File: src/rtl/spiker_reader_if.sv
// Register-file / core / writer side signals of the spiker input reader.
// The slave modport faces the reader; the master modport faces whoever drives it.
interface spiker_reader_if #(
   parameter int WIDTH    = 32,
   parameter int N_SPIKES = 784,
   parameter int IDX_W    = 5
);
   logic [WIDTH-1:0]    word_i;
   logic [IDX_W-1:0]    word_idx_i;
   logic                word_we_i;
   logic                clear_i;
   logic                start_i;
   logic                abort_i;
   logic                core_ready_i;
   logic                result_valid_i;
   logic                writer_ready_i;
   logic [N_SPIKES-1:0] spikes_o;
   logic                valid_o;
   logic                sample_o;
   logic                busy_o;
   logic                done_o;
   logic                err_o;

   modport slave (
      input  word_i, word_idx_i, word_we_i, clear_i, start_i, abort_i,
             core_ready_i, result_valid_i, writer_ready_i,
      output spikes_o, valid_o, sample_o, busy_o, done_o, err_o
   );

   modport master (
      output word_i, word_idx_i, word_we_i, clear_i, start_i, abort_i,
             core_ready_i, result_valid_i, writer_ready_i,
      input  spikes_o, valid_o, sample_o, busy_o, done_o, err_o
   );
endinterface

File: src/rtl/spiker_reader.sv
// Input stage of the spiker adapter: buffers the spike frame written by software
// and steps the core through N_STEPS timesteps, pulsing sample_o after each drain.
module spiker_reader #(
   parameter int WIDTH    = 32,
   parameter int N_SPIKES = 784,
   parameter int N_WORDS  = 25,
   parameter int N_STEPS  = 15,
   parameter int IDX_W    = 5
) (
   input  logic          clk_i,
   input  logic          rst_ni,
   spiker_reader_if.slave bus
);
   localparam int CNT_W = (N_STEPS > 1) ? $clog2(N_STEPS) : 1;

   typedef enum logic [2:0] {IDLE, ISSUE, WAIT_RES, WAIT_DRAIN, STEP} state_e;

   state_e              state_q;
   logic [CNT_W-1:0]    step_cnt_q;
   logic                seen_low_q;
   logic                valid_q, sample_q, done_q, err_q;
   logic [N_SPIKES-1:0] buf_w;

   logic idle, idx_ok, wr_en, clr_en, err_set, start_ok, last_step;

   assign idle      = (state_q == IDLE);
   assign idx_ok    = {1'b0, bus.word_idx_i} < (IDX_W+1)'(N_WORDS);
   assign clr_en    = idle && bus.clear_i;
   assign wr_en     = idle && bus.word_we_i && idx_ok && !bus.clear_i;
   assign start_ok  = idle && bus.start_i && !bus.abort_i;
   assign last_step = (step_cnt_q == CNT_W'(N_STEPS-1));
   assign err_set   = (bus.word_we_i && (!idle || !idx_ok))
                    || (!idle && (bus.clear_i || bus.start_i));

   // Each word holds only the bits that land below N_SPIKES, so the tail of the
   // last word is never stored.
   for (genvar w = 0; w < N_WORDS; w++) begin : g_word
      localparam int LO   = w * WIDTH;
      localparam int BITS = (N_SPIKES - LO < WIDTH) ? (N_SPIKES - LO) : WIDTH;
      logic [BITS-1:0] word_q;

      always_ff @(posedge clk_i or negedge rst_ni) begin
         if (!rst_ni)
            word_q <= '0;
         else if (clr_en)
            word_q <= '0;
         else if (wr_en && bus.word_idx_i == IDX_W'(w))
            word_q <= bus.word_i[BITS-1:0];
      end

      assign buf_w[LO +: BITS] = word_q;
   end

   always_ff @(posedge clk_i or negedge rst_ni) begin
      if (!rst_ni) begin
         state_q    <= IDLE;
         step_cnt_q <= '0;
         seen_low_q <= 1'b0;
         valid_q    <= 1'b0;
         sample_q   <= 1'b0;
         done_q     <= 1'b0;
         err_q      <= 1'b0;
      end else begin
         sample_q <= 1'b0;
         done_q   <= 1'b0;
         if (start_ok) err_q <= 1'b0;
         if (err_set)  err_q <= 1'b1;

         if (!idle && bus.abort_i) begin
            state_q <= IDLE;
            valid_q <= 1'b0;
         end else begin
            case (state_q)
               IDLE: if (start_ok) begin
                  state_q    <= ISSUE;
                  step_cnt_q <= '0;
                  valid_q    <= 1'b1;
               end
               ISSUE: if (bus.core_ready_i) begin
                  state_q <= WAIT_RES;
                  valid_q <= 1'b0;
               end
               WAIT_RES: if (bus.result_valid_i) begin
                  state_q    <= WAIT_DRAIN;
                  seen_low_q <= 1'b0;
               end
               // The writer's ready is still high from before the result; only a
               // 1 that follows a 0 means the pipeline has actually drained.
               WAIT_DRAIN: begin
                  if (!bus.writer_ready_i)
                     seen_low_q <= 1'b1;
                  else if (seen_low_q) begin
                     state_q  <= STEP;
                     sample_q <= 1'b1;
                     done_q   <= last_step;
                  end
               end
               STEP: begin
                  if (last_step)
                     state_q <= IDLE;
                  else begin
                     step_cnt_q <= step_cnt_q + 1'b1;
                     state_q    <= ISSUE;
                     valid_q    <= 1'b1;
                  end
               end
               default: state_q <= IDLE;
            endcase
         end
      end
   end

   assign bus.spikes_o = buf_w;
   assign bus.valid_o  = valid_q;
   assign bus.sample_o = sample_q;
   assign bus.busy_o   = !idle;
   assign bus.done_o   = done_q;
   assign bus.err_o    = err_q;
endmodule

File: src/flat_wrapper.sv
// flat-port wrapper written by rule: the top's interface ports become plain ports
module spiker_reader_flat 
#(
   parameter int WIDTH    = 32,
   parameter int N_SPIKES = 784,
   parameter int N_WORDS  = 25,
   parameter int N_STEPS  = 15,
   parameter int IDX_W    = 5
)
  (clk_i, rst_ni, bus_word_i, bus_word_idx_i, bus_word_we_i, bus_clear_i, bus_start_i, bus_abort_i, bus_core_ready_i, bus_result_valid_i, bus_writer_ready_i, bus_spikes_o, bus_valid_o, bus_sample_o, bus_busy_o, bus_done_o, bus_err_o);
  spiker_reader_if #(.WIDTH(WIDTH), .N_SPIKES(N_SPIKES), .IDX_W(IDX_W)) bus_i ();
  input  logic clk_i;
  input  logic rst_ni;
  input wire logic [$bits(bus_i.word_i)-1:0] bus_word_i;
  input wire logic [$bits(bus_i.word_idx_i)-1:0] bus_word_idx_i;
  input wire logic [$bits(bus_i.word_we_i)-1:0] bus_word_we_i;
  input wire logic [$bits(bus_i.clear_i)-1:0] bus_clear_i;
  input wire logic [$bits(bus_i.start_i)-1:0] bus_start_i;
  input wire logic [$bits(bus_i.abort_i)-1:0] bus_abort_i;
  input wire logic [$bits(bus_i.core_ready_i)-1:0] bus_core_ready_i;
  input wire logic [$bits(bus_i.result_valid_i)-1:0] bus_result_valid_i;
  input wire logic [$bits(bus_i.writer_ready_i)-1:0] bus_writer_ready_i;
  output wire logic [$bits(bus_i.spikes_o)-1:0] bus_spikes_o;
  output wire logic [$bits(bus_i.valid_o)-1:0] bus_valid_o;
  output wire logic [$bits(bus_i.sample_o)-1:0] bus_sample_o;
  output wire logic [$bits(bus_i.busy_o)-1:0] bus_busy_o;
  output wire logic [$bits(bus_i.done_o)-1:0] bus_done_o;
  output wire logic [$bits(bus_i.err_o)-1:0] bus_err_o;
  assign bus_i.word_i = bus_word_i;
  assign bus_i.word_idx_i = bus_word_idx_i;
  assign bus_i.word_we_i = bus_word_we_i;
  assign bus_i.clear_i = bus_clear_i;
  assign bus_i.start_i = bus_start_i;
  assign bus_i.abort_i = bus_abort_i;
  assign bus_i.core_ready_i = bus_core_ready_i;
  assign bus_i.result_valid_i = bus_result_valid_i;
  assign bus_i.writer_ready_i = bus_writer_ready_i;
  assign bus_spikes_o = bus_i.spikes_o;
  assign bus_valid_o = bus_i.valid_o;
  assign bus_sample_o = bus_i.sample_o;
  assign bus_busy_o = bus_i.busy_o;
  assign bus_done_o = bus_i.done_o;
  assign bus_err_o = bus_i.err_o;
  spiker_reader #(.WIDTH(WIDTH), .N_SPIKES(N_SPIKES), .N_WORDS(N_WORDS), .N_STEPS(N_STEPS), .IDX_W(IDX_W)) u_core (.clk_i(clk_i), .rst_ni(rst_ni), .bus(bus_i));
endmodule
File: config.mk
export PLATFORM = ihp-sg13g2
export DESIGN_NAME = spiker_reader_flat
export DESIGN_NICKNAME = d
export VERILOG_FILES = /design/src/rtl/spiker_reader_if.sv /design/src/rtl/spiker_reader.sv /design/src/flat_wrapper.sv
export SDC_FILE = /design/constraint.sdc
export NUM_CORES = 1
export LEC_CHECK = 0
export ABC_AREA = 0
export BUFFER_PORTS_ARGS = -buffer_cell sg13g2_buf_2
export CORE_AREA = 18 18 360 363
export DETAILED_ROUTE_END_ITERATION = 12
export DIE_AREA = 0 0 378 381
export GPL_ROUTABILITY_DRIVEN = 0
export HOLD_SLACK_MARGIN = 0.08
export PLACE_DENSITY_LB_ADDON = 0.3
export SLEW_MARGIN = 20
export SYNTH_ARGS = -nofsm -noshare
export SYNTH_HDL_FRONTEND = slang
export SYNTH_SLANG_ARGS = --single-unit
File: constraint.sdc
create_clock -name clk_i -period 1.9 [get_ports clk_i]
set_input_delay 0.38 -clock clk_i [delete_from_list [all_inputs] [get_ports clk_i]]
set_output_delay 0.38 -clock clk_i [all_outputs]
set_load 0.02 [all_outputs]
Yosys cells after proc, flatten, opt, wreduce, memory -nomap -nowiden:

Cells that the tools add are included.

* bits in registers: 796
* input bits: 46
* word-level logic and storage cells: 229

* $add $sub $neg: 1
* order comparisons: 1
* equal/unequal tests: 39
* mux-type cells: 79
* bitwise logic cells: 1
* reductions and logical operators: 76

Operators with widths (number)
* 2-to-1 mux 32 bit: 48
* nonzero test 2 bit: 28
* == test 5 bit (second input constant): 9
* == test 5 x 4 -> 1 bit (second input constant): 8
* logical AND 1 bit: 34
* 2-to-1 mux 16 bit: 2
* == test 5 x 3 -> 1 bit (second input constant): 4
* 2-to-1 mux 3 bit: 6
* 2-to-1 mux 1 bit: 17
* one-hot mux 3 bit (5 select lines): 1
* AND reduction 4 bit: 3
* == test 5 x 2 -> 1 bit (second input constant): 2
* inequality test 3 x 2 -> 1 bit (second input constant): 3
* 2-to-1 mux 4 bit: 2
* inequality test 2 bit (second input constant): 4
* one-hot mux 4 bit (2 select lines): 1
* == test 3 x 2 -> 1 bit (second input constant): 2
* inequality test 3 bit (second input constant): 2
* == test 5 x 1 -> 1 bit (second input constant): 1
* logical NOT 5 bit: 1
* less-than comparator 5 bit (second input constant): 1
* AND reduction 5 bit: 1
* adder 4 x 1 -> 4 bit (second input constant): 1
* == test 4 bit (second input constant): 1
* other kinds (10): 15

Logic depth before layout (Yosys ltp):

Gate-level depths: netlist (run 1).

* word-level depth: 7
* mapped depth: 10

Worst setup path before layout (run 1):

Ideal clock, no wire load.

* path type: input to register
* from: in bus_word_idx_i[4]
* to: reg u_core.g_word[11].word_q[10]
* arrival time: 1.355 ns
* setup slack: 0.427 ns
* cell stages on the path: 8
* cells stage by stage: buf_2 > and2_1 > buf_1 > nor4_2 > nand2_2 > buf_8 > buf_16 > mux2_1

* longest elaborated chain between the ends: 5

Ends and longest elaborated chain
* start, declared: RTL line flat_wrapper.sv:15 `input wire logic [$bits(bus_i.word_idx_i)-1:0] bus_word_idx_i;`
* less-than comparator 5 bit: RTL line spiker_reader.sv:27 `assign idx_ok = {1'b0, bus.word_idx_i} < (IDX_W+1)'(N_WORDS);`
* logical AND 1 bit (2 in a row): RTL line spiker_reader.sv:29 `assign wr_en = idle && bus.word_we_i && idx_ok && !bus.clear_i;`
* logical AND 1 bit *: RTL line spiker_reader.sv:47 `else if (wr_en && bus.word_idx_i == IDX_W'(w))`
* nonzero test 2 bit (no source line) *
* end signal, assigned: RTL line spiker_reader.sv:48 `word_q <= bus.word_i[BITS-1:0];`
* end, declared: RTL line spiker_reader.sv:40 `logic [BITS-1:0] word_q;`

Every way passes the cells marked *; elsewhere a longest branch is shown, timed or not.
A chain may end at the register's enable or synchronous reset.

Final worst setup path (run 1):

* from: reg u_core.state_q[0]
* to: reg u_core.g_word[12].word_q[29]

* longest elaborated chain between the ends: 6

Ends and longest elaborated chain
* start, declared: RTL line spiker_reader.sv:18 `state_e state_q;`
* start signal, assigned: RTL line spiker_reader.sv:56 `state_q <= IDLE;`
* start signal, assigned: RTL line spiker_reader.sv:70 `state_q <= IDLE;`
* start signal, assigned: RTL line spiker_reader.sv:75 `state_q <= ISSUE;`
* logical NOT 3 bit *: RTL line spiker_reader.sv:26 `assign idle = (state_q == IDLE);`
* logical AND 1 bit (3 in a row): RTL line spiker_reader.sv:29
* logical AND 1 bit: RTL line spiker_reader.sv:47
* nonzero test 2 bit (no source line)
* end signal, assigned: RTL line spiker_reader.sv:48
* end, declared: RTL line spiker_reader.sv:40

Marks and branches as above.

==> reports/qor.yml, run 1 <==
min_path:
  worstHoldStart: "bus_abort_i"
  whs_path_depth: 2
  min_to: "u_core.state_q[1]"
  hp-class: "in2reg"
grt:
  grt_pass1_vias: 27300
  antenna_found_initial: 0
  grt_max_degree: 17
  grt_pass1_wl_um: 244000
  grtUsageTotal_pct: 15.3
  gr-total-overflow: 0
setup_path:
  critPathSlowestCell: "nand4_1"
  crit_fanout: 8
  r2r_slack_ns: 0.24
  worstSetupPathType: "reg2reg"
  crit_top_cell: "buf_1"
  r2r-end: "u_core.g_word[12].word_q[29]"
  slowest_delay_ns: 0.43
  crit_chain: "buf_1 > nor4_1 > buf_1 > nand4_1 > buf_4 > buf_1 > nand3_1 > o21ai_1"
  r2r.worst_path.cells: 8
  crit_path_end_kind: "flop"
  r2r_start: "u_core.state_q[0]"
  start_kind: "flop"
  cp_data_required_time_ns: 2.13
  worstPathArrival_ns: 1.89
power_and_ir_drop:
  internal-power_uw: 33200
  seq_power_share_pct: 57.8
  ir_worst_vdd_v: 0.00936
  p_comb_share_pct: 4.7
  p_sw_uw: 6430
  power.density_mw_per_mm2: 503
  p_leak_uw: 3.08
  p_sw_share_pct: 16.2
  pwr-share-clk_pct: 37.5
sta:
  hold_viol_final: 0
  worst_pin_slew_ns: 0.458
  layout_min_cycle_time_ns: 1.66
  fmax_mhz: 601
  fin_skew_ns: 0.0135
  grt_setup_unrepaired: "no"
  drv_fanout: 1
  setup_slack_ns: 0.235
  slew_violations: 0
  relSlewSlack_pct: 81.7
  fin_crit_sh_pct: 87.6
  fin_hold_ws_ns: 0.207
  setup_viol: 0
  fin_tns_setup_ns: 0
logic_synthesis:
  synth_top_area_share_pct: 61.3
  synth.distinct_cells: 28
  syn_avg_cell_area_um2: 22.0
  synthTopCellsByArea: "dfrbpq_1 (61%), mux2_1 (16%), and2_1 (8.3%)"
  yosysTopAreaCell: "dfrbpq_1"
  synth_area_mm2: 0.0636
  syn_nets: 2934
  synth_seq_cells: 796
  synth_cells: 2888
  yosysWarnings: 1
  seq_area_frac_synth_pct: 61.3
drt:
  drt_iter0_markers: 1981
  drcViolationCount: 0
  ant_nets: 0
  firstDrtPassIters: 5
  num_vias: 26600
  drt-wirelength-per-cell_um: 42.0
  routed_wl_um: 175000
  vias_per_cell: 6.40
floorplanning:
  die_w_um: 378
  die_h_um: 381
  initial_utilization_pct: 54.1
  die-area_mm2: 0.144
  rows: 91
  taps: 0
  core_area_mm2: 0.118
  ioPinCount: 835
clocking:
  cts_max_level: 4
  cts.path.max_buffers: 3
  cts_tree: "done"
  clock_latency_ns: 0.36
  clock_sinks: 796
  ctsHoldBuffers: 0
  cts_buffers: 117
  cts_setup_buffers: 0
  cts_root_buffer: "buf_16"
  clkTransAtPathRegs_ns: 0.03
  cts_resized: 0
final_layout:
  final_common_cell: "buf_2"
  syn_to_final_growth_pct: 23.9
  final_nets: 4192
  antennaDiodeCount: 0
  drive_gt1_share_pct: 27.7
  most-common-layout-cells: "buf_2 (931), dfrbpq_1 (796), and2_1 (581)"
  final_cell_count_no_fill: 4157
place:
  dpl.cell_count: 4027
  hpwlAfterDp_um: 141000
  preCtsSetupSlack_ns: 0.0859
  port_buffers: 834
status:
  status: "complete, but fails checks"
  violations: "max-fanout violations"
job:
  max-cap-violations: 0
-- worst max-delay path, delay by kind of cell (launching register included) --
kind / cells / cell delay (ns)
buffers and inverters: 4 / 0.61
DFF: 1 / 0.18
AOI/OAI and AO/OA: 1 / 0.07
and+or+nand+nor: 3 / 0.68
-- sequential cells by signal, summed over array words and instances (netlist names) --
register / cells
u_core.g_word.word_q: 784
u_core.step_cnt_q: 4
u_core.state_q: 3
u_core.bus.done_o: 1
u_core.bus.err_o: 1
u_core.bus.sample_o: 1
u_core.bus.valid_o: 1
u_core.seen_low_q: 1
-- worst max path at each step --
stage                            startpoint                           end  slack (ns)  cells after the start
after floorplan           bus_word_idx_i[4]  u_core.g_word[11].word_q[10]        0.43                      8
after global routing      u_core.state_q[1]  u_core.g_word[14].word_q[28]        0.12                      8
after global placement    bus_word_idx_i[4]  u_core.g_word[14].word_q[22]        0.13                      8
after detailed placement  bus_word_idx_i[4]  u_core.g_word[14].word_q[28]        0.09                      8
final                     u_core.state_q[0]  u_core.g_word[12].word_q[29]        0.24                      8
after CTS                 u_core.state_q[2]   u_core.g_word[5].word_q[26]        0.23                     10
-- final cells by class --
| type | instances | area [um^2] |
|---|---|---|
| multi-input combinational | 1764 | 20900 |
| clock inverter | 1 | 10.9 |
| sequential | 796 | 39000 |
| fill | 5269 | 38700 |
| timing repair buffer | 1456 | 13000 |
| inverter | 11 | 65.3 |
| clock buffer | 129 | 5850 |
-- stage by stage --
step / utilization (%) / cell area (um^2) / total power [uW]
global route: 67.0 / 78800 / 40300
finish: 67.0 / 78800 / 39600
CTS: 67.0 / 78800 / 39600
floorplan: - / 63600 / 23900
detailed placement: 62.1 / 73000 / 25000
global placement: 62.1 / 73000 / 24900
-- power groups by stage --
stage          combinational (uW)  clock [uW]  sequential [uW]
6_report                     1870       14900            22900
5_1_grt                      2010       15400            22900
4_1_cts                      1850       14800            22900
3_5_place_dp                 1840           0            23100
3_3_place_gp                 1830           0            23100
2_1_floorplan                 783           0            23200
-- logic make-up after synthesis --
| group | synth area share (%) |
|---|---|
| compound gates | 3.67 |
| buf+inv | 5.84 |
| flops | 61.3 |
| mux | 15.5 |
| simple gates | 13.6 |
-- synth_stat cells --
master	count
buf_4	22
inv_1	10
or2_1	2
nor3_1	5
nor2_1	10
nor4_2	3
buf_1	88
nor2b_1	5
nor4_1	4
dfrbpq_1	796
nand4_1	10
a21oi_1	8
o21ai_1	246
nand3b_1	2
a22oi_1	3
or3_1	1
mux2_1	545
nand2_2	6
nor3_2	1
nand3_1	247
nand2b_1	4
buf_2	178
and3_1	1
inv_4	1
buf_16	18
buf_8	11
and2_1	581
nand2_1	80
-- layer usage --
metal   wire [um]  part of all wire [%]  vias to the layer above  track usage (%)
Metal1          -                     -                    12900                -
Metal2      84700                    49                    12900             35.4
Metal3      82100                    47                      771             25.6
Metal4       7850                   4.5                        4             1.00
Metal5          8                0.0046                        -                0
No activity file was read; power rests on OpenSTA's default activity.
==> run 2, diff against run 1 <==
--- a/config.mk
+++ b/config.mk
@@ -13,6 +13,7 @@
 export GPL_ROUTABILITY_DRIVEN = 0
 export HOLD_SLACK_MARGIN = 0.08
 export PLACE_DENSITY_LB_ADDON = 0.3
+export RECOVER_POWER = 100
 export SLEW_MARGIN = 20
 export SYNTH_ARGS = -nofsm -noshare
 export SYNTH_HDL_FRONTEND = slang
==> reports/qor.yml, run 2 (synthesized netlist as in run 1, its figures left out) <==
final_layout:
  antennaDiodeCount: 0  # unchanged
  syn_to_final_growth_pct: 20.7
  drive_gt1_share_pct: 5.97  # -22 points
  most-common-layout-cells: "buf_1 (1346), dfrbpq_1 (796), and2_1 (581)"
  final_nets: 4192  # unchanged
  final_util_pct: 65.3  # -1.7 points
  largest_reg_flops: 784  # unchanged
  design_area_mm2: 0.0768  # -2.6%
  reg.largest.list: "u_core.g_word.word_q x784, u_core.step_cnt_q x4, u_core.state_q x3"
  final_common_cell: "buf_1"
  top_register: "u_core.g_word.word_q"
setup_path:
  crit_fanout: 8  # unchanged
  r2r-end: "u_core.g_word[12].word_q[29]"
  worstPathArrival_ns: 1.94  # +0.05 ns
  crit_path_end_kind: "flop"
  r2r_start: "u_core.state_q[1]"
  cp_data_required_time_ns: 2.11  # -0.02 ns
  r2r.worst_path.cells: 9  # +1
  r2r_slack_ns: 0.18  # -0.06 ns
  critPathSlowestCell: "buf_1"
  crit_top_cell: "buf_1"
  slowest_delay_ns: 0.23  # -0.20 ns
  crit_chain: "nor3_2 > nand2_1 > buf_1 > buf_4 > buf_1 > buf_1 > buf_1 > nand3_1 > o21ai_1"
  worstSetupPathType: "reg2reg"
  start_kind: "flop"
drt:
  ant_nets: 0  # unchanged
  drt_iter0_markers: 1965  # -0.81%
  vias_per_cell: 6.40  # about the same
  routed-wl-metal3_um: 82000  # about the same
  num_vias: 26600  # +0.038%
  firstDrtPassIters: 5  # unchanged
  drt-wirelength-per-cell_um: 41.8  # -0.47%
  routed_wl_um: 174000  # -0.47%
  metal4_length_um: 7610  # -3.1%
  drcViolationCount: 0  # unchanged
  wl_metal2_um: 84100  # -0.80%
clocking:
  ctsHoldBuffers: 0  # unchanged
  clkTransAtPathRegs_ns: 0.02  # about the same
  cts_root_buffer: "buf_16"
  cts_resized: 0  # unchanged
  cts_max_level: 4  # unchanged
  cts_tree: "done"
  clock_sinks: 796  # unchanged
  cts_setup_buffers: 0  # unchanged
  clock_latency_ns: 0.36  # about the same
  cts_buffers: 117  # unchanged
  cts.path.max_buffers: 3  # unchanged
sta:
  fin_hold_ws_ns: 0.206  # -0.00100 ns
  fmax_mhz: 581  # -3.3%
  slew_violations: 0  # unchanged
  hold_viol_final: 0  # unchanged
  setup_viol: 0  # unchanged
  worst_pin_slew_ns: 0.451  # -0.00783 ns
  grt_setup_unrepaired: "no"
  fin_crit_sh_pct: 90.6  # +3.0 points
  fin_skew_ns: 0.0108  # -0.00263 ns
  layout_min_cycle_time_ns: 1.72  # +0.0574 ns
  drv_fanout: 1  # unchanged
  fin_tns_setup_ns: 0  # unchanged
  relSlewSlack_pct: 82.0  # +0.31 points
floorplanning:
  ioPinCount: 835  # unchanged
  taps: 0  # unchanged
  die-area_mm2: 0.144  # unchanged
  rows: 91  # unchanged
  die_w_um: 378  # unchanged
  core_area_mm2: 0.118  # unchanged
  initial_utilization_pct: 54.1  # unchanged
  die_h_um: 381  # unchanged
power_and_ir_drop:
  ir_worst_vdd_v: 0.00910  # -2.8%
  power.density_mw_per_mm2: 515  # +2.4%
  p_leak_uw: 3.06  # -0.67%
min_path:
  min_to: "u_core.state_q[1]"
  hp-class: "in2reg"
  worstHoldStart: "bus_abort_i"
  whs_path_depth: 2  # unchanged
job:
  max-cap-violations: 0  # unchanged
status:
  violations: "max-fanout violations"
  status: "complete, but fails checks"
grt:
  grtUsageTotal_pct: 15.3  # unchanged
  grt_pass1_wl_um: 244000  # unchanged
  grt_pass1_vias: 27300  # unchanged
  gr-total-overflow: 0  # unchanged
  antenna_found_initial: 0  # unchanged
  grt_max_degree: 17  # unchanged
place:
  port_buffers: 834  # unchanged
  hpwlAfterDp_um: 141000  # unchanged
  placed_area_mm2: 0.0730  # unchanged
## run 2: cell count changes in the layout (fill, tap and decap cells not counted), moves of 2 or more
cell,delta
buf_8,-9
buf_1,+901
nand2_2,-2
buf_2,-852
nand2_1,+2
buf_4,-39
## run 2: worst max-delay path by stage
stage / endpoint / startpoint / cells past startpoint / slack (ns)
finish: u_core.g_word[12].word_q[29] / u_core.state_q[1] / 9 / 0.18
floorplan: u_core.g_word[11].word_q[10] / bus_word_idx_i[4] / 8 / 0.43
CTS: u_core.g_word[5].word_q[26] / u_core.state_q[2] / 10 / 0.23
global placement: u_core.g_word[14].word_q[22] / bus_word_idx_i[4] / 8 / 0.13
detailed placement: u_core.g_word[14].word_q[28] / bus_word_idx_i[4] / 8 / 0.09
global route: u_core.g_word[12].word_q[29] / u_core.state_q[1] / 9 / 0.07
## run 2: layer usage
layer   part of all wire, %  vias to the layer above  GRT usage, %
Metal1                    -                    12900             -
Metal3                   47                      735          25.6
Metal5                0.073                        -             0
Metal4                  4.4                        8          1.00
Metal2                   48                    12900          35.4
## run 2: worst max-delay path, delay by kind of cell, from the launching register on
| family | cells | cell delay [ns] |
|---|---|---|
| AND/OR/NAND/NOR | 3 | 0.33 |
| flip-flops | 1 | 0.20 |
| AO/OA/AOI/OAI | 1 | 0.08 |
| buffers and inverters | 5 | 0.97 |
## run 2: area by class of cell
type	instances	area, um^2
Clock inverter	1	10.9
Sequential cell	796	39000
Multi-Input combinational cell	1764	20900
Inverter	11	65.3
Timing Repair Buffer	1456	11000
Fill cell	5787	40800
Clock buffer	129	5850
## run 2: power by group
part | internal (uW) | switching (uW)
combinational | 435 | 1350
sequential | 22900 | 60.0
clock | 9840 | 5000
total | 33100 | 6410
## run 2: through the flow
| step | instances | power, uW | setup WS (ns) |
|---|---|---|---|
| 3_3_place_gp | 4027 | 24900 | 0.128 |
| 6_report | 4157 | 39600 | 0.178 |
| 2_1_floorplan | 2888 | 23900 | 0.427 |
| 5_1_grt | 4157 | 40300 | 0.0668 |
| 3_5_place_dp | 4027 | 25000 | 0.0859 |
| 4_1_cts | 4157 | 39600 | 0.230 |
==> run 3, diff against run 2 <==
--- a/config.mk
+++ b/config.mk
@@ -6,8 +6,9 @@
 export NUM_CORES = 1
 export LEC_CHECK = 0
 export ABC_AREA = 0
-export BUFFER_PORTS_ARGS = -buffer_cell sg13g2_buf_2
+export BUFFER_PORTS_ARGS = -buffer_cell sg13g2_buf_1
 export CORE_AREA = 18 18 360 363
+export CTS_BUF_LIST = sg13g2_buf_2
 export DETAILED_ROUTE_END_ITERATION = 12
 export DIE_AREA = 0 0 378 381
 export GPL_ROUTABILITY_DRIVEN = 0
==> reports/qor.yml, run 3 (synthesized netlist as in run 1, its figures left out) <==
setup_path:
  crit_fanout: 8  # unchanged
  r2r.worst_path.cells: 10  # +1
  r2r-end: "u_core.g_word[0].word_q[20]"
  r2r_slack_ns: 0.1  # -0.08 ns
  worstSetupPathType: "reg2reg"
  worstPathArrival_ns: 2.38  # +0.44 ns
  start_kind: "flop"
  startpoint: "u_core.state_q[0]"
  crit_path_end_kind: "flop"
  crit_end: "u_core.g_word[0].word_q[20]"
  cp_data_required_time_ns: 2.48  # +0.37 ns
  r2r_start: "u_core.state_q[0]"
floorplanning:
  die-area_mm2: 0.144  # unchanged
  initial_utilization_pct: 54.1  # unchanged
  taps: 0  # unchanged
  core_area_mm2: 0.118  # unchanged
  ioPinCount: 835  # unchanged
  die_w_um: 378  # unchanged
  die_h_um: 381  # unchanged
  rows: 91  # unchanged
grt:
  grt_pass1_wl_um: 244000  # about the same
  grt_pass1_vias: 27900  # +2.4%
  gr-total-overflow: 0  # unchanged
  grtUsageTotal_pct: 15.2  # -0.075 points
  antenna_found_initial: 2  # +2
  grt_max_degree: 17  # unchanged
clocking:
  clock_latency_ns: 0.75  # +0.39 ns
  cts_tree: "done"
  cts_max_level: 5  # +1
  cts.path.max_buffers: 4  # +1
  clkTransAtPathRegs_ns: 0.05  # +0.03 ns
  cts_buffers: 232  # +98%
  clock_sinks: 796  # unchanged
  cts_root_buffer: "buf_2"
sta:
  worst_pin_slew_ns: 0.379  # -0.0715 ns
  fin_crit_sh_pct: 94.7  # +4.1 points
  fmax_mhz: 556  # -4.3%
  layout_min_cycle_time_ns: 1.80  # +0.0778 ns
  setup_viol: 0  # unchanged
  grt_setup_unrepaired: "no"
  setup_slack_ns: 0.0999  # -0.0778 ns
  hold_viol_final: 0  # unchanged
  relSlewSlack_pct: 84.9  # +2.9 points
  drv_fanout: 1  # unchanged
  slew_violations: 0  # unchanged
  fin_skew_ns: 0.0394  # +0.0286 ns
  fin_hold_ws_ns: 0.187  # -0.0190 ns
final_layout:
  drive_gt1_share_pct: 8.24  # +2.3 points
  reg.largest.list: "u_core.g_word.word_q x784, u_core.step_cnt_q x4, u_core.state_q x3"
  largest_reg_flops: 784  # unchanged
  antennaDiodeCount: 0  # unchanged
  top_register: "u_core.g_word.word_q"
  design_area_mm2: 0.0745  # -2.9%
  multi_input_area_mm2: 0.0209  # about the same
  n_fill_cell: 5708  # -1.4%
  syn_to_final_growth_pct: 17.2
  most-common-layout-cells: "buf_1 (1345), dfrbpq_1 (796), and2_1 (581)"
  final_util_pct: 63.4  # -1.9 points
  final_nets: 4346  # +3.7%
  final_common_cell: "buf_1"
  register_area_mm2: 0.0390  # unchanged
place:
  hpwlAfterDp_um: 139000  # -1.5%
  preCtsSetupSlack_ns: -0.0342  # -0.120 ns
  port_buffers: 834  # unchanged
  placed_area_mm2: 0.0713  # -2.2%
drt:
  routed_wl_um: 174000  # -0.18%
  vias_per_cell: 6.18  # -3.5%
  num_vias: 27300  # +2.6%
  firstDrtPassIters: 5  # unchanged
  drt-wirelength-per-cell_um: 39.3  # -6.0%
  drcViolationCount: 0  # unchanged
  ant_nets: 0  # unchanged
  drt_iter0_markers: 1950  # -0.76%
power_and_ir_drop:
  ir_worst_vdd_v: 0.00518  # -43%
  power.density_mw_per_mm2: 423  # -18%
  p_leak_uw: 3.13  # +2.1%
status:
  violations: "max-fanout violations"
  status: "complete, but fails checks"
job:
  max-cap-violations: 0  # unchanged
min_path:
  hp-class: "in2reg"
[run 3: stage by stage]
stage	TNS [ns]	total power, uW	std cells
floorplan	0	23900	2888
global placement	-0.00316	24900	4014
detailed placement	-0.287	24900	4016
CTS	0	31400	4412
global route	0	32300	4416
finish	0	31500	4416
[run 3: report_power, final]
part | internal, uW | switching (uW)
registers | 22700 | 58.5
clock network | 2690 | 4290
logic | 482 | 1350
[run 3: critical path, cell delays in order (launching register included)]
cell and delay, ns:
dfrbpq_1 0.20, buf_2 0.12, nor4_1 0.18, buf_2 0.16, nand4_1 0.11, dlygate4sd3_1 0.40, buf_4 0.10, buf_4 0.11
buf_1 0.16, nand3_1 0.08, o21ai_1 0.05
[run 3: worst min-delay path by stage]
stage,endpoint,cells after the start,from,slack [ns]
after floorplan,u_core.seen_low_q,2,u_core.seen_low_q,0.28
after global placement,u_core.g_word[8].word_q[16],2,u_core.g_word[8].word_q[16],0.27
after detailed placement,u_core.g_word[8].word_q[16],2,u_core.g_word[8].word_q[16],0.28
after CTS,u_core.g_word[9].word_q[5],5,bus_word_idx_i[0],0.10
after global routing,u_core.g_word[13].word_q[6],6,bus_clear_i,0.09
final,u_core.g_word[14].word_q[11],6,bus_word_idx_i[0],0.19
[run 3: per-layer routing]
layer / vias up / routed length, um / GRT usage, %
Metal1: 13300 / - / -
Metal2: 13200 / 83600 / 35.2
Metal3: 806 / 81900 / 25.6
Metal4: 14 / 7880 / 0.934
Metal5: - / 192 / 0.0377
[run 3: final cells by class]
cell class | instances | share of cell area, %
multi-input cells | 1764 | 28.0
flip-flops and latches | 796 | 52.3
clock buffers | 241 | 2.93
clock inverters | 109 | 0.842
repair buffers | 1495 | 15.8
inverters | 11 | 0.0876
[run 3: timing repair]
item,in CTS,in global routing
hold endpoints to repair,203,4
setup buffers,0,1
hold buffers,46,3
resized for setup,0,4
setup endpoints to repair,0,25
